===== src/rtl/bpu_update_unit_if.sv =====
// ----------------------------------------------------------------------------
// bpu_update_unit_if
//   One BPU correction packet source (pre-decode fixer or branch resolve).
//   The packet is valid while flush=1; ready is returned by the update unit.
//
//   flush       packet valid
//   pc          branch pc (byte address)
//   br_taken    resolved direction
//   br_target   resolved target (byte address)
//   br_type     branch type written to the BTB
//   lphr        current LPHT 2-bit counter value
//   lphr_index  LPHT entry to write
//   btb_update / bht_update / lpht_update   per-table enables
//   ready       unit can take a packet from this source this cycle
// ----------------------------------------------------------------------------
interface bpu_update_unit_if #(
    parameter int unsigned LPHT_ADDR_W = 5
);
    logic                   flush;
    logic [31:0]            pc;
    logic                   br_taken;
    logic [31:0]            br_target;
    logic [1:0]             br_type;
    logic [1:0]             lphr;
    logic [LPHT_ADDR_W-1:0] lphr_index;
    logic                   btb_update;
    logic                   bht_update;
    logic                   lpht_update;
    logic                   ready;

    modport master (
        output flush, pc, br_taken, br_target, br_type, lphr, lphr_index,
               btb_update, bht_update, lpht_update,
        input  ready
    );

    modport slave (
        input  flush, pc, br_taken, br_target, br_type, lphr, lphr_index,
               btb_update, bht_update, lpht_update,
        output ready
    );
endinterface


===== src/rtl/bpu_update_unit.sv =====
// ----------------------------------------------------------------------------
// bpu_update_unit
//   Buffers BPU correction packets from the front (pre-decode fixer) and back
//   (branch resolve) sources in a small FIFO and applies them to the BTB, BHT
//   and LPHT through a 2-stage read-modify-write pipeline (S1 read, S2 write).
//
//   Optional build macro: BPU_UPD_STATS_EN adds saturating 32-bit counters
//   front_drop_cnt_o and upd_done_cnt_o.
//
// Ports:
//   clk, rst_n          clock, asynchronous active-low reset
//   front_upd_i         front packet source (ready = two or more free slots)
//   back_upd_i          back packet source  (ready = back_ready_o)
//   back_ready_o        queue can accept a back packet this cycle
//   bht_raddr_o         BHT synchronous read address (data returns next cycle)
//   bht_rdata_i         BHT read data
//   bht_*_o             BHT write port  (history shift register)
//   lpht_*_o            LPHT write port (2-bit saturating counter)
//   btb_*_o             BTB write port  (tag, word target, type)
//   busy_o              queue non-empty or pipeline occupied
// ----------------------------------------------------------------------------
module bpu_update_unit #(
    parameter int unsigned QDEPTH      = 4,
    parameter int unsigned BHT_ADDR_W  = 7,
    parameter int unsigned HISTORY_W   = 5,
    parameter int unsigned LPHT_ADDR_W = 5,
    parameter int unsigned BTB_ADDR_W  = 7
) (
    input  logic                    clk,
    input  logic                    rst_n,
`ifdef BPU_UPD_STATS_EN
    output logic [31:0]             front_drop_cnt_o,
    output logic [31:0]             upd_done_cnt_o,
`endif
    bpu_update_unit_if.slave        front_upd_i,
    bpu_update_unit_if.slave        back_upd_i,
    output logic                    back_ready_o,
    output logic [BHT_ADDR_W-1:0]   bht_raddr_o,
    input  logic [HISTORY_W-1:0]    bht_rdata_i,
    output logic                    bht_we_o,
    output logic [BHT_ADDR_W-1:0]   bht_waddr_o,
    output logic [HISTORY_W-1:0]    bht_wdata_o,
    output logic                    lpht_we_o,
    output logic [LPHT_ADDR_W-1:0]  lpht_waddr_o,
    output logic [1:0]              lpht_wdata_o,
    output logic                    btb_we_o,
    output logic [BTB_ADDR_W-1:0]   btb_waddr_o,
    output logic [29-BTB_ADDR_W:0]  btb_wtag_o,
    output logic [29:0]             btb_wtarget_o,
    output logic [1:0]              btb_wtype_o,
    output logic                    busy_o
);
    localparam int unsigned PTR_W = $clog2(QDEPTH);
    localparam int unsigned CNT_W = PTR_W + 1;

    typedef struct packed {
        logic [31:0]            pc;
        logic                   br_taken;
        logic [31:0]            br_target;
        logic [1:0]             br_type;
        logic [1:0]             lphr;
        logic [LPHT_ADDR_W-1:0] lphr_index;
        logic                   btb_update;
        logic                   bht_update;
        logic                   lpht_update;
    } bpu_update_t;

    bpu_update_t w_front_pkt, w_back_pkt;

    assign w_front_pkt = '{pc: front_upd_i.pc, br_taken: front_upd_i.br_taken,
                           br_target: front_upd_i.br_target, br_type: front_upd_i.br_type,
                           lphr: front_upd_i.lphr, lphr_index: front_upd_i.lphr_index,
                           btb_update: front_upd_i.btb_update,
                           bht_update: front_upd_i.bht_update,
                           lpht_update: front_upd_i.lpht_update};
    assign w_back_pkt  = '{pc: back_upd_i.pc, br_taken: back_upd_i.br_taken,
                           br_target: back_upd_i.br_target, br_type: back_upd_i.br_type,
                           lphr: back_upd_i.lphr, lphr_index: back_upd_i.lphr_index,
                           btb_update: back_upd_i.btb_update,
                           bht_update: back_upd_i.bht_update,
                           lpht_update: back_upd_i.lpht_update};

    // ---------------- queue ----------------
    bpu_update_t      r_q [QDEPTH];
    logic [PTR_W-1:0] r_wptr, r_rptr, w_front_idx;
    logic [CNT_W-1:0] r_count, w_free;
    logic             w_pop, w_back_acc, w_front_acc;

    // S2 never stalls, so S1 always advances and the head pops whenever present.
    assign w_pop        = (r_count != '0);
    assign w_free       = CNT_W'(QDEPTH) - r_count + CNT_W'(w_pop);
    assign back_ready_o = (w_free != '0);
    // Front needs two free slots so it can never take the last one from the back.
    assign front_upd_i.ready = (w_free >= CNT_W'(2));
    assign back_upd_i.ready  = back_ready_o;
    assign w_back_acc   = back_upd_i.flush && back_ready_o;
    assign w_front_acc  = front_upd_i.flush && front_upd_i.ready;
    assign w_front_idx  = r_wptr + PTR_W'(w_back_acc);

    always_ff @(posedge clk) begin
        if (w_back_acc)  r_q[r_wptr]      <= w_back_pkt;
        if (w_front_acc) r_q[w_front_idx] <= w_front_pkt;
    end

    // ---------------- pipeline ----------------
    bpu_update_t           r_s1, r_s2;
    logic                  r_s1_valid, r_s2_valid;
    logic                  r_fwd_valid;
    logic [BHT_ADDR_W-1:0] r_fwd_idx, w_s2_idx;
    logic [HISTORY_W-1:0]  r_fwd_hist, w_hist, w_newhist;
    logic [1:0]            w_lpht_new;
    logic                  w_bht_we;

    always_ff @(posedge clk or negedge rst_n) begin
        if (!rst_n) begin
            r_wptr      <= '0;
            r_rptr      <= '0;
            r_count     <= '0;
            r_s1_valid  <= 1'b0;
            r_s2_valid  <= 1'b0;
            r_s1        <= '0;
            r_s2        <= '0;
            r_fwd_valid <= 1'b0;
            r_fwd_idx   <= '0;
            r_fwd_hist  <= '0;
        end else begin
            r_wptr  <= w_front_idx + PTR_W'(w_front_acc);
            r_rptr  <= r_rptr + PTR_W'(w_pop);
            r_count <= r_count + CNT_W'(w_back_acc) + CNT_W'(w_front_acc) - CNT_W'(w_pop);
            r_s1_valid <= w_pop;
            if (w_pop) r_s1 <= r_q[r_rptr];
            r_s2_valid <= r_s1_valid;
            if (r_s1_valid) r_s2 <= r_s1;
            // The BHT read for the following packet was issued in the same cycle as
            // this write, so its returned data may be stale: keep the new value.
            r_fwd_valid <= w_bht_we;
            r_fwd_idx   <= w_s2_idx;
            r_fwd_hist  <= w_newhist;
        end
    end

    assign bht_raddr_o = r_s1.pc[BHT_ADDR_W+1:2];
    assign w_s2_idx    = r_s2.pc[BHT_ADDR_W+1:2];
    assign w_hist      = (r_fwd_valid && (r_fwd_idx == w_s2_idx)) ? r_fwd_hist : bht_rdata_i;
    assign w_newhist   = {w_hist[HISTORY_W-2:0], r_s2.br_taken};

    always_comb begin
        w_lpht_new = r_s2.lphr;
        if (r_s2.br_taken) begin
            if (r_s2.lphr != 2'b11) w_lpht_new = r_s2.lphr + 2'd1;
        end else begin
            if (r_s2.lphr != 2'b00) w_lpht_new = r_s2.lphr - 2'd1;
        end
    end

    // Write ports are held at zero except during their one-cycle pulse.
    assign w_bht_we      = r_s2_valid && r_s2.bht_update;
    assign bht_we_o      = w_bht_we;
    assign bht_waddr_o   = w_bht_we ? w_s2_idx : '0;
    assign bht_wdata_o   = w_bht_we ? w_newhist : '0;
    assign lpht_we_o     = r_s2_valid && r_s2.lpht_update;
    assign lpht_waddr_o  = lpht_we_o ? r_s2.lphr_index : '0;
    assign lpht_wdata_o  = lpht_we_o ? w_lpht_new : '0;
    assign btb_we_o      = r_s2_valid && r_s2.btb_update;
    assign btb_waddr_o   = btb_we_o ? r_s2.pc[BTB_ADDR_W+1:2] : '0;
    assign btb_wtag_o    = btb_we_o ? r_s2.pc[31:BTB_ADDR_W+2] : '0;
    assign btb_wtarget_o = btb_we_o ? r_s2.br_target[31:2] : '0;
    assign btb_wtype_o   = btb_we_o ? r_s2.br_type : '0;

    assign busy_o = (r_count != '0) || r_s1_valid || r_s2_valid;

    logic w_unused;
    assign w_unused = ^{r_s2.pc[1:0], r_s2.br_target[1:0]};

`ifdef BPU_UPD_STATS_EN
    logic [31:0] r_front_drop_cnt, r_upd_done_cnt;

    always_ff @(posedge clk or negedge rst_n) begin
        if (!rst_n) begin
            r_front_drop_cnt <= '0;
            r_upd_done_cnt   <= '0;
        end else begin
            if (front_upd_i.flush && !w_front_acc && (r_front_drop_cnt != '1))
                r_front_drop_cnt <= r_front_drop_cnt + 32'd1;
            if (r_s2_valid && (r_upd_done_cnt != '1))
                r_upd_done_cnt <= r_upd_done_cnt + 32'd1;
        end
    end

    assign front_drop_cnt_o = r_front_drop_cnt;
    assign upd_done_cnt_o   = r_upd_done_cnt;
`endif
endmodule

===== src/flat_wrapper.sv =====
// flat-port wrapper written by rule: the top's interface ports become plain ports
module bpu_update_unit_flat 
#(
    parameter int unsigned QDEPTH      = 4,
    parameter int unsigned BHT_ADDR_W  = 7,
    parameter int unsigned HISTORY_W   = 5,
    parameter int unsigned LPHT_ADDR_W = 5,
    parameter int unsigned BTB_ADDR_W  = 7
)
  (clk, rst_n, back_ready_o, bht_raddr_o, bht_rdata_i, bht_we_o, bht_waddr_o, bht_wdata_o, lpht_we_o, lpht_waddr_o, lpht_wdata_o, btb_we_o, btb_waddr_o, btb_wtag_o, btb_wtarget_o, btb_wtype_o, busy_o, front_upd_i_flush, front_upd_i_pc, front_upd_i_br_taken, front_upd_i_br_target, front_upd_i_br_type, front_upd_i_lphr, front_upd_i_lphr_index, front_upd_i_btb_update, front_upd_i_bht_update, front_upd_i_lpht_update, front_upd_i_ready, back_upd_i_flush, back_upd_i_pc, back_upd_i_br_taken, back_upd_i_br_target, back_upd_i_br_type, back_upd_i_lphr, back_upd_i_lphr_index, back_upd_i_btb_update, back_upd_i_bht_update, back_upd_i_lpht_update, back_upd_i_ready);
  bpu_update_unit_if #(.LPHT_ADDR_W(LPHT_ADDR_W)) front_upd_i_i ();
  bpu_update_unit_if #(.LPHT_ADDR_W(LPHT_ADDR_W)) back_upd_i_i ();
  input  logic clk;
  input  logic rst_n;
  output logic back_ready_o;
  output logic [BHT_ADDR_W-1:0] bht_raddr_o;
  input  logic [HISTORY_W-1:0] bht_rdata_i;
  output logic bht_we_o;
  output logic [BHT_ADDR_W-1:0] bht_waddr_o;
  output logic [HISTORY_W-1:0] bht_wdata_o;
  output logic lpht_we_o;
  output logic [LPHT_ADDR_W-1:0] lpht_waddr_o;
  output logic [1:0] lpht_wdata_o;
  output logic btb_we_o;
  output logic [BTB_ADDR_W-1:0] btb_waddr_o;
  output logic [29-BTB_ADDR_W:0] btb_wtag_o;
  output logic [29:0] btb_wtarget_o;
  output logic [1:0] btb_wtype_o;
  output logic busy_o;
  input wire logic [$bits(front_upd_i_i.flush)-1:0] front_upd_i_flush;
  input wire logic [$bits(front_upd_i_i.pc)-1:0] front_upd_i_pc;
  input wire logic [$bits(front_upd_i_i.br_taken)-1:0] front_upd_i_br_taken;
  input wire logic [$bits(front_upd_i_i.br_target)-1:0] front_upd_i_br_target;
  input wire logic [$bits(front_upd_i_i.br_type)-1:0] front_upd_i_br_type;
  input wire logic [$bits(front_upd_i_i.lphr)-1:0] front_upd_i_lphr;
  input wire logic [$bits(front_upd_i_i.lphr_index)-1:0] front_upd_i_lphr_index;
  input wire logic [$bits(front_upd_i_i.btb_update)-1:0] front_upd_i_btb_update;
  input wire logic [$bits(front_upd_i_i.bht_update)-1:0] front_upd_i_bht_update;
  input wire logic [$bits(front_upd_i_i.lpht_update)-1:0] front_upd_i_lpht_update;
  output wire logic [$bits(front_upd_i_i.ready)-1:0] front_upd_i_ready;
  input wire logic [$bits(back_upd_i_i.flush)-1:0] back_upd_i_flush;
  input wire logic [$bits(back_upd_i_i.pc)-1:0] back_upd_i_pc;
  input wire logic [$bits(back_upd_i_i.br_taken)-1:0] back_upd_i_br_taken;
  input wire logic [$bits(back_upd_i_i.br_target)-1:0] back_upd_i_br_target;
  input wire logic [$bits(back_upd_i_i.br_type)-1:0] back_upd_i_br_type;
  input wire logic [$bits(back_upd_i_i.lphr)-1:0] back_upd_i_lphr;
  input wire logic [$bits(back_upd_i_i.lphr_index)-1:0] back_upd_i_lphr_index;
  input wire logic [$bits(back_upd_i_i.btb_update)-1:0] back_upd_i_btb_update;
  input wire logic [$bits(back_upd_i_i.bht_update)-1:0] back_upd_i_bht_update;
  input wire logic [$bits(back_upd_i_i.lpht_update)-1:0] back_upd_i_lpht_update;
  output wire logic [$bits(back_upd_i_i.ready)-1:0] back_upd_i_ready;
  assign front_upd_i_i.flush = front_upd_i_flush;
  assign front_upd_i_i.pc = front_upd_i_pc;
  assign front_upd_i_i.br_taken = front_upd_i_br_taken;
  assign front_upd_i_i.br_target = front_upd_i_br_target;
  assign front_upd_i_i.br_type = front_upd_i_br_type;
  assign front_upd_i_i.lphr = front_upd_i_lphr;
  assign front_upd_i_i.lphr_index = front_upd_i_lphr_index;
  assign front_upd_i_i.btb_update = front_upd_i_btb_update;
  assign front_upd_i_i.bht_update = front_upd_i_bht_update;
  assign front_upd_i_i.lpht_update = front_upd_i_lpht_update;
  assign front_upd_i_ready = front_upd_i_i.ready;
  assign back_upd_i_i.flush = back_upd_i_flush;
  assign back_upd_i_i.pc = back_upd_i_pc;
  assign back_upd_i_i.br_taken = back_upd_i_br_taken;
  assign back_upd_i_i.br_target = back_upd_i_br_target;
  assign back_upd_i_i.br_type = back_upd_i_br_type;
  assign back_upd_i_i.lphr = back_upd_i_lphr;
  assign back_upd_i_i.lphr_index = back_upd_i_lphr_index;
  assign back_upd_i_i.btb_update = back_upd_i_btb_update;
  assign back_upd_i_i.bht_update = back_upd_i_bht_update;
  assign back_upd_i_i.lpht_update = back_upd_i_lpht_update;
  assign back_upd_i_ready = back_upd_i_i.ready;
  bpu_update_unit #(.QDEPTH(QDEPTH), .BHT_ADDR_W(BHT_ADDR_W), .HISTORY_W(HISTORY_W), .LPHT_ADDR_W(LPHT_ADDR_W), .BTB_ADDR_W(BTB_ADDR_W)) u_core (.clk(clk), .rst_n(rst_n), .front_upd_i(front_upd_i_i), .back_upd_i(back_upd_i_i), .back_ready_o(back_ready_o), .bht_raddr_o(bht_raddr_o), .bht_rdata_i(bht_rdata_i), .bht_we_o(bht_we_o), .bht_waddr_o(bht_waddr_o), .bht_wdata_o(bht_wdata_o), .lpht_we_o(lpht_we_o), .lpht_waddr_o(lpht_waddr_o), .lpht_wdata_o(lpht_wdata_o), .btb_we_o(btb_we_o), .btb_waddr_o(btb_waddr_o), .btb_wtag_o(btb_wtag_o), .btb_wtarget_o(btb_wtarget_o), .btb_wtype_o(btb_wtype_o), .busy_o(busy_o));
endmodule

===== config.mk =====
export PLATFORM = asap7
export DESIGN_NAME = bpu_update_unit_flat
export DESIGN_NICKNAME = d
export VERILOG_FILES = /design/src/rtl/bpu_update_unit_if.sv /design/src/rtl/bpu_update_unit.sv /design/src/flat_wrapper.sv
export SDC_FILE = /design/constraint.sdc
export NUM_CORES = 1
export LEC_CHECK = 0
export BUFFER_PORTS_ARGS = -buffer_cell BUFx2_ASAP7_75t_R
export CORE_ASPECT_RATIO = 1.75
export CORE_UTILIZATION = 56
export CORNER = TC
export CTS_CLUSTER_DIAMETER = 25
export CTS_CLUSTER_SIZE = 12
export DETAILED_ROUTE_END_ITERATION = 16
export PLACE_DENSITY = 0.8
export SLEW_MARGIN = 40
export SYNTH_ARGS = -nofsm -noshare
export SYNTH_HDL_FRONTEND = slang
export SYNTH_SLANG_ARGS = --single-unit

===== constraint.sdc =====
# times in ps, capacitances in fF
create_clock -name clk -period 440 [get_ports clk]
set_input_delay 44 -clock clk [delete_from_list [all_inputs] [get_ports clk]]
set_output_delay 44 -clock clk [all_outputs]
set_load 2 [all_outputs]

After elaboration in Yosys (flattened, before gate mapping)

Memories as Yosys holds them, arrays and structs flattened. A register that Yosys moved wholly into a read port is not among the register bits.
Index checks and enable logic that the tools add are counted.

$add $sub $neg: 10
Magnitude comparators: 1
Equal/unequal tests: 2
Mux-type cells: 16
Reductions and logical operators: 12

Operators by type and width:

| cell                                                                                 | number |
|---|---|
| 30-bit 2-to-1 mux                                                                    | 1 |
| 23-bit 2-to-1 mux                                                                    | 1 |
| 7-bit 2-to-1 mux                                                                     | 2 |
| 2-bit 2-to-1 mux                                                                     | 5 |
| 5-bit 2-to-1 mux                                                                     | 2 |
| 3-bit by 1-bit adder with 3-bit output                                               | 3 |
| 7-bit == test                                                                        | 1 |
| 2-bit by 1-bit adder with 2-bit output                                               | 3 |
| 1-bit logical AND                                                                    | 6 |
| 3-bit nonzero test                                                                   | 2 |
| 1-bit 2-to-1 mux                                                                     | 4 |
| 4-bit 2-to-1 mux                                                                     | 1 |
| 3-bit by 2-bit greater-or-equal comparator with 1-bit output (second input constant) | 1 |
| 3-bit by 1-bit subtractor with 3-bit output                                          | 1 |
| 3-bit subtractor (first input constant)                                              | 1 |
| 2-bit by 1-bit adder with 2-bit output (second input constant)                       | 1 |
| 1-bit logical OR                                                                     | 2 |
| 2-bit inequality test (second input constant)                                        | 1 |
| 2-bit nonzero test                                                                   | 1 |
| 2-bit by 1-bit subtractor with 2-bit output (second input constant)                  | 1 |
| 1-bit zero test                                                                      | 1 |

Flip-flop bits (word level): 98
Bits in writable memories: 308
Bits of input ports: 163
Output and inout port bits: 95
Logic and storage cells: 59
Memories: 1

Memory list:

| memory     | depth | bits a word | read ports | clocked after Yosys merged registers in | write ports | line                  | RTL |
|---|---|---|---|---|---|---|---|
| u_core.r_q | 4     | 77          | 1          | 1                                       | 2           | bpu_update_unit.sv:84 | `bpu_update_t r_q [QDEPTH];` |

Depth between registers and ports, before layout

Gate-level depths: netlist of run 1.

Word-level depth: 7
Mapped depth: 11
Mapped depth without buffers: 7

Least setup slack after synthesis of run 1

OpenSTA, ideal clock, no wires.

Path type: register -> register
Start point: reg u_core.r_count[1]
End point: mem u_core.r_q[3][10] (netlist bit)
Setup time: 20.7 ps
Arrival: 361.0 ps
Slack: 58.2 ps
Cell stages (with the launch flop): 12
Path buffers: 5
Cell sequence: DFFASRHQNx1 INVx3 OA21x2 BUFx6f AND2x4 BUFx3 BUFx3 FAx1 BUFx2 BUFx2 AOI21x1 AOI22x1

RTL lines:

| item                   | line                   | RTL |
|---|---|---|
| start, declared        | bpu_update_unit.sv:86  | `logic [CNT_W-1:0] r_count, w_free;` |
| start signal, assigned | bpu_update_unit.sv:129 | `r_count <= r_count + CNT_W'(w_back_acc) + CNT_W'(w_front_acc) - CNT_W'(w_pop);` |
| end, declared          | bpu_update_unit.sv:84  |  |

Worst setup path in the final report of run 1

Start point: reg u_core.r_s2[47] (netlist bit)
End point: out bht_wdata_o[4]

Longest elaborated chain between the ends: 4

Ends and longest elaborated chain:

| item                   | line                   | RTL |
|---|---|---|
| start, declared        | bpu_update_unit.sv:106 | `bpu_update_t r_s1, r_s2;` |
| start signal, assigned | bpu_update_unit.sv:133 | `if (r_s1_valid) r_s2 <= r_s1;` |
| 7-bit == test          | bpu_update_unit.sv:144 | `assign w_hist = (r_fwd_valid && (r_fwd_idx == w_s2_idx)) ? r_fwd_hist : bht_rdata_i;` |
| 1-bit logical AND      | bpu_update_unit.sv:144 |  |
| 4-bit 2-to-1 mux       | bpu_update_unit.sv:144 |  |
| 5-bit 2-to-1 mux       | bpu_update_unit.sv:160 | `assign bht_wdata_o = w_bht_we ? w_newhist : '0;` |
| end, declared          | flat_wrapper.sv:20     | `output logic [HISTORY_W-1:0] bht_wdata_o;` |

Every way passes these cells.

==> results of run 1 <==
-- routing by layer --
layer / part of all wire, % / routed length [µm] / vias up
M1: - / - / 9354
M2: 32 / 2650 / 13800
M3: 50 / 4150 / 2300
M4: 15 / 1200 / 230
M5: 2.8 / 228 / 0
M6: 0 / 0 / 0
M7: 0 / 0 / -
-- worst max-delay path: stages, from the launching register on --
cell	delay, ps
DFFASRHQNx1	71
XOR2x2	36
OR4x1	38
OR5x2	73
AND3x1	28
AO21x1	22
BUFx2	21
-- metrics by stage --
stage          instances  setup WS, ps
3_5_place_dp        2876          76.8
6_report            3256          11.5
4_1_cts             3244        0.0368
5_1_grt             3256         -1.19
3_3_place_gp        2874          81.0
2_1_floorplan       2576          58.2
-- cell type report --
cell class | instances | area (µm²)
multi-input cells | 1395 | 148
repair buffers | 605 | 48.6
fillers | 2909 | 194
inverters | 325 | 14.4
tie cells | 167 | 7.30
clock buffers | 68 | 15.4
flip-flops and latches | 459 | 148
well taps | 236 | 6.88
clock inverters | 1 | 0.350
-- cell families after synthesis --
group,count (synthesis),share of synthesized area (%)
AOI/OAI and AO/OA,971,33.2
xor gates and xnor gates,14,0.681
and+or+nand+nor,406,10.9
other,1,0.0133
DFF,459,45.0
adders and majority gates,4,0.203
buffers and inverters,555,10.0
-- what timing repair did --
action	in CTS	in global routing
setup buffers	0	9
pin swaps	0	1
endpoints found under the hold margin	335	0
hold buffers	299	0
setup endpoints to repair	4	5
gates resized for setup	1	2
-- where the power goes --
part           switching [mW]  internal, mW
Sequential              0.438          2.39
Clock                   0.478         0.709
Combinational            2.03          1.95
Total                    2.94          5.05
-- registers in the layout, indices dropped and copies added (netlist names) --
signal and count:
u_core.r_s1 66, u_core.r_q 292, u_core.r_fwd_idx 7, u_core.r_rptr 2, u_core.r_fwd_hist 4, u_core.r_wptr 2
u_core.r_s1_valid 1, u_core.r_fwd_valid 1, u_core.r_s2 73, u_core.r_count 3, u_core.r_s2_valid 1, u_core.bht_raddr_o 7
-- worst paths after layout --
kind                                   from           endpoint  slack (ps)
max                         u_core.r_s2[47]     bht_wdata_o[4]          12
min                                   rst_n    u_core.r_s1[67]           6
max reg2reg                u_core.r_wptr[0]  u_core.r_q[3][14]          31
min reg2reg                  u_core.r_s1[9]     u_core.r_s2[9]          52
max in group asynchronous             rst_n    u_core.r_s1[24]         304
min in group clk           back_upd_i_flush   u_core.r_wptr[0]           7
-- cells in the final DEF (no fill, tap or decap), types with 3 or more instances in the layout --
master       count
NAND2x1        156
OA21x2          12
OA211x2        149
AO21x1          92
TIEHIx1        167
AOI22x1         73
BUFx24           5
XOR2x2           7
BUFx2          569
OR3x1            3
NOR2x1          79
BUFx6f          22
AOI21x1        214
BUFx8            6
BUFx16f         41
AO32x1         219
INVx1          319
DFFHQNx1       292
AND2x2         147
DFFASRHQNx1    167
BUFx3           27
OR2x2            3
XNOR2x2          7
AO21x2         212
INVx2            3
AND3x1          10
==> impl_metrics.ini, run 1 <==
[timing]
finalSetupViolations = 0
hold_viol = 0
period_share_pct = 97.4
whs_ps = 6.28
report.final.slew_viol_count = 0
tightest_slew_ps = 211
period_needed_ps = 428
relSlewSlack_pct = 33.9
max_freq_mhz = 2330
fin_skew_ps = 9.11
fin_setup_tns_ps = 0

[cts]
cts_max_level = 2
cts_num_sinks = 459
root_buffer = BUFx8
cts_tree = built
cts_buffers = 44
clk_path_buf_depth = 3
clock_latency_ps = 94
clkTransAtPathRegs_ps = 12

[setup_path]
cp_data_arrival_time_ps = 384
cp_max_fo = 10
crit_path_end_kind = primary output
r2r_cells = 7
criticalPathCategory = register to primary output
worstSetupStartpointType = register
cp_data_required_time_ps = 396

[global_routing]
grt_util_m2_pct = 31.7
grt_pass1_vias = 23500
grt_pass1_wl_mm = 12.5
grt.total_usage_pct = 14.0
busiest_layer = M2
gr-usage-m3_pct = 30.1
grt_max_degree = 155
grt_use_m4_pct = 3.31
grt.overflow.total = 0

[drt]
routed_via_density = 7.90
vias = 25700
firstDrtPassIters = 4
wl_mm = 8.22
ant_nets = 0
route.detailed.wl_per_inst_um = 2.52
drc_errors = 0
first_iter_violations = 684

[synth]
post-synth-top-area-cell = DFFHQNx1
synth_area_um2 = 330
yosysUniqueCellTypes = 34
avgSynthCellArea_um2 = 0.137
yosysWarnings = 1
async_flop_share_pct = 36.4
ys_ff_latch = 459
yosys-top-cells-area = DFFHQNx1, DFFASRHQNx1, AO32x1
synth_top_area_share_pct = 25.8
synth_common_cells = INVx1, DFFHQNx1, AO32x1, AOI21x1, AO21x2
yosysMostFrequentCell = INVx1
synth-seq-area-share_pct = 45.0
synth_cells = 2410
ys.flop_type = DFFHQNx1

[job]
maxCapViolations = 0

[die]
core_area_um2 = 583
die_area_um2 = 694
die_x_um = 20.3
rows = 118
die_h_um = 34.1
initial_core_util_pct = 56.5
io-pin-count = 258

[power]
total_power_mw = 7.99
powerDensity_mw_per_mm2 = 20500
p_leak_nw = 304
ir_drop_uv = 8850

[cells_and_area]
layout.nets = 3162
diodes = 0
final_layout_size_suffix_gt1_share_pct = 40.6
final_design_area_no_fill_um2 = 390
fin_util_pct = 66.8
syn_to_final_growth_pct = 18.1

[place]
io_buffers = 248
dp_hpwl_mm = 4.90
place_area_um2 = 350
globalplace.congestion = 0.559

[min_path]
hp-class = input port to asynchronous set/reset pin

[status]
outcome = finished clean
Power figures use the tool's default switching activity.
==> run 2: changes to the inputs <==
--- a/config.mk
+++ b/config.mk
@@ -5,14 +5,16 @@
 export SDC_FILE = /design/constraint.sdc
 export NUM_CORES = 1
 export LEC_CHECK = 0
+export ABC_AREA = 1
 export BUFFER_PORTS_ARGS = -buffer_cell BUFx2_ASAP7_75t_R
 export CORE_ASPECT_RATIO = 1.75
-export CORE_UTILIZATION = 56
+export CORE_MARGIN = 3
+export CORE_UTILIZATION = 55
 export CORNER = TC
 export CTS_CLUSTER_DIAMETER = 25
 export CTS_CLUSTER_SIZE = 12
 export DETAILED_ROUTE_END_ITERATION = 16
-export PLACE_DENSITY = 0.8
+export PLACE_DENSITY = 0.81
 export SLEW_MARGIN = 40
 export SYNTH_ARGS = -nofsm -noshare
 export SYNTH_HDL_FRONTEND = slang
==> constraint.sdc (replaced) <==
# times in ps, capacitances in fF
create_clock -name clk -period 360 [get_ports clk]
set_input_delay 36 -clock clk [delete_from_list [all_inputs] [get_ports clk]]
set_output_delay 36 -clock clk [all_outputs]
set_load 2 [all_outputs]
==> run 2 against run 1 <==
  * The flow now finishes with violations (negative setup slack)
  * Sequential power up 13%
  * Via count increased by 14%
  * Register-to-register slack lost 35 ps
  * Cell area grew 21%
  * Routed wire length grew 19%
  * Die area increased by 53%
  * Sequential cell count unchanged
  * Power increased by 33%
  * Clock power rose by 22%
  * Clock-buffer cell count is 1 lower
  * Critical path type unchanged
  * Critical endpoint is now bht_wdata_o[3]
==> impl_metrics.ini, run 2 <==
[cells_and_area]
nFillCells = 3276
final_layout_size_suffix_gt1_share_pct = 33.8
layout.nets = 4054
final_design_area_no_fill_um2 = 470
layout_commonest_cell = BUFx2
largest_registers = u_core.r_q (292), u_core.r_s2 (73), u_core.r_s1 (66)
diodes = 0
mostFrequentLayoutCells = BUFx2, NAND2x1, INVx1, DFFHQNx1, OAI21x1
top_register = u_core.r_q
largest_reg_flops = 292
syn_to_final_growth_pct = 22.4

[timing]
period_share_pct = 102
report.final.slew_viol_count = 0
rsz0062_at_grt = yes
period_needed_ps = 368
fin_skew_ps = 10.2
finalSetupViolations = 28
layout_setup_ws_ps = -8.43
relSlewSlack_pct = 14.6
hold_viol = 0
tightest_slew_ps = 273
max_freq_mhz = 2710

[synth]
synth-seq-area-share_pct = 38.7
synth_cells = 3099
synth_common_cells = NAND2x1, INVx1, DFFHQNx1, OAI21x1, OA21x2
yosysUniqueCellTypes = 27
synthXorXnorAreaFrac_pct = 0.501
async_flop_share_pct = 36.4
post-synth-top-area-cell = DFFHQNx1
synth_top_area_share_pct = 22.2
ys.flop_type = DFFHQNx1
avgSynthCellArea_um2 = 0.124
synthAdderAreaFrac_pct = 0.106
yosys.area_share.simple_pct = 26.5
ys_ff_latch = 459
yosys-top-cells-area = DFFHQNx1, DFFASRHQNx1, NAND2x1
synth-compound-area-share_pct = 24.9
yosysWarnings = 1
synth_comb_area_leader = simple AND/OR/NAND/NOR gates
yosysMostFrequentCell = NAND2x1
synth_area_um2 = 384

[cts]
root_buffer = BUFx8
cts_buffers = 44
cts_num_sinks = 459
clkTransAtPathRegs_ps = 13
cts_max_level = 2
clk_path_buf_depth = 3
clock_latency_ps = 97
cts_tree = built

[drt]
firstDrtPassIters = 6
wl_m2_mm = 3.20
routed_via_density = 7.05
first_iter_violations = 415
drc_errors = 0
route.detailed.wl_per_inst_um = 2.34
ant_nets = 0
vias = 29400
wl_mm = 9.75
m3WireLength_mm = 4.79
routed-wl-m4_mm = 1.48

[setup_path]
critical_path.top_delay_family = simple AND/OR/NAND/NOR gates
reg2reg_to = u_core.r_q[1][21]
crit_path_end_kind = primary output
rrSetupSlack_ps = -4
cp_data_arrival_time_ps = 332
cp-startpoint = u_core.r_s2[50]
crit_end = bht_wdata_o[3]
worstPathCellList = XNOR2x2 > NAND2x1 > NOR2x1 > NAND2x2 > NAND2x1 > OAI21x1 > AND2x2 > BUFx6f
crit_cells = 8
cp_data_required_time_ps = 324
path_buf_inv = 1
criticalPathCategory = register to primary output
worstSetupStartpointType = register
r2r-start = u_core.r_count[1]
cpMostUsedCell = NAND2x1
r2r_cells = 11
critPathMaxStageDelay_ps = 60
slowest_stage = DFFASRHQNx1
cp_max_fo = 8

[power]
power.share.combinational_pct = 56.2
p_seq_share_pct = 30.1
p_int_mw = 6.29
p_sw_share_pct = 40.7
ir_drop_uv = 10100
p_clk_share_pct = 13.7
powerDensity_mw_per_mm2 = 22600
p_leak_nw = 386
switchingPower_mw = 4.32

[status]
violations = negative setup slack
outcome = finished with violations

[global_routing]
grt_max_degree = 139
grt_pass1_vias = 26300
grt.total_usage_pct = 10.4
grt.overflow.total = 0
grt_pass1_wl_mm = 14.3

[die]
die_area_mm2 = 0.00106
core_area_um2 = 689
die_x_um = 26.0
io-pin-count = 258
initial_core_util_pct = 55.7
die_h_um = 40.9
rows = 128

[min_path]
hp-class = input port to register

[job]
maxCapViolations = 0

[place]
place_ws_ps = -24.3
place_area_um2 = 410
dp_hpwl_mm = 5.96
globalplace.congestion = 0.557
io_buffers = 248
==> run 2: cell count changes after synthesis, sizes merged, moves of 120 or more <==
cell / delta
AND3: +138
AO21: -225
AO32: -219
NAND2: +442
OA21: +234
OA211: -120
OAI21: +287
==> run 2: worst min-delay path by stage <==
stage	from	to	slack, ps	cells after the start
3_5_place_dp	rst_n	u_core.r_s2[17]	46	1
2_1_floorplan	rst_n	u_core.bht_raddr_o[0]	15	0
6_report	front_upd_i_lphr_index[4]	u_core.r_q[2][7]	5	5
5_1_grt	front_upd_i_pc[19]	u_core.r_q[1][64]	0.9	5
4_1_cts	front_upd_i_pc[30]	u_core.r_q[2][75]	0.02	5
3_3_place_gp	rst_n	u_core.r_s2[17]	47	1
==> run 2: cell families (layout without fill, tap and decap cells) <==
logic type                 count (synthesis)  in the layout
and+or+nand+nor                         1096           1096
AOI/OAI and AO/OA                        869            869
buffers and inverters                    660           1306
DFF                                      459            459
xor gates and xnor gates                  12             12
adders and majority gates                  2              2
other                                      1            167
==> run 2: power by group through the flow <==
| stage | Combinational [mW] | Sequential, mW | Clock, mW |
|---|---|---|---|
| 2_1_floorplan | 4.67 | 3.20 | 0 |
| 3_3_place_gp | 5.37 | 3.23 | 0 |
| 3_5_place_dp | 5.42 | 3.24 | 0 |
| 4_1_cts | 5.65 | 3.20 | 1.45 |
| 5_1_grt | 6.23 | 3.23 | 1.51 |
| 6_report | 5.97 | 3.19 | 1.45 |
==> run 2: layout make-up <==
type	instances	area, µm²	share of cell area [%]
multi-input cells	1979	202	42.9
flip-flops and latches	459	148	31.6
repair buffers	808	70.3	15.0
inverters	430	19.1	4.06
clock buffers	67	15.3	3.26
well taps	256	7.46	1.59
tie cells	167	7.30	1.56
clock inverters	1	0.350	0.0745
==> run 2: per-stage QoR <==
step	util (%)	instances	hold WS, ps	setup TNS, ps	total power [mW]
2_1_floorplan	-	3265	14.8	-1138	7.87
3_3_place_gp	59.6	3611	46.7	-453	8.60
3_5_place_dp	59.6	3611	46.0	-643	8.66
4_1_cts	66.7	4129	0.0189	-31.4	10.3
5_1_grt	68.2	4167	0.887	-465	11.0
6_report	68.2	4167	5.22	-54.4	10.6
==> run 2: tightest hold or removal path: stages <==
cell and delay (ps):
BUFx2 16, BUFx2 17, BUFx2 24, AOI21x1 13
NAND2x1 8
==> run 2: metal layers <==
layer  vias to the layer above  part of all wire [%]  global-route usage, %
M1                       11200                     -                      -
M2                       15900                    33                   23.1
M3                        2080                    49                   21.6
M4                         204                    15                   3.79
M5                           0                   2.9                   2.11
M6                           0                     0                      0
M7                           -                     0                      0
==> run 2: what timing repair did <==
action,4_1_cts,5_1_grt
endpoints found under the hold margin,352,0
gates resized for setup,12,61
setup buffers,6,21
hold buffers,443,0
pin swaps,14,34
endpoints found under the setup margin,53,223
cloned,1,11
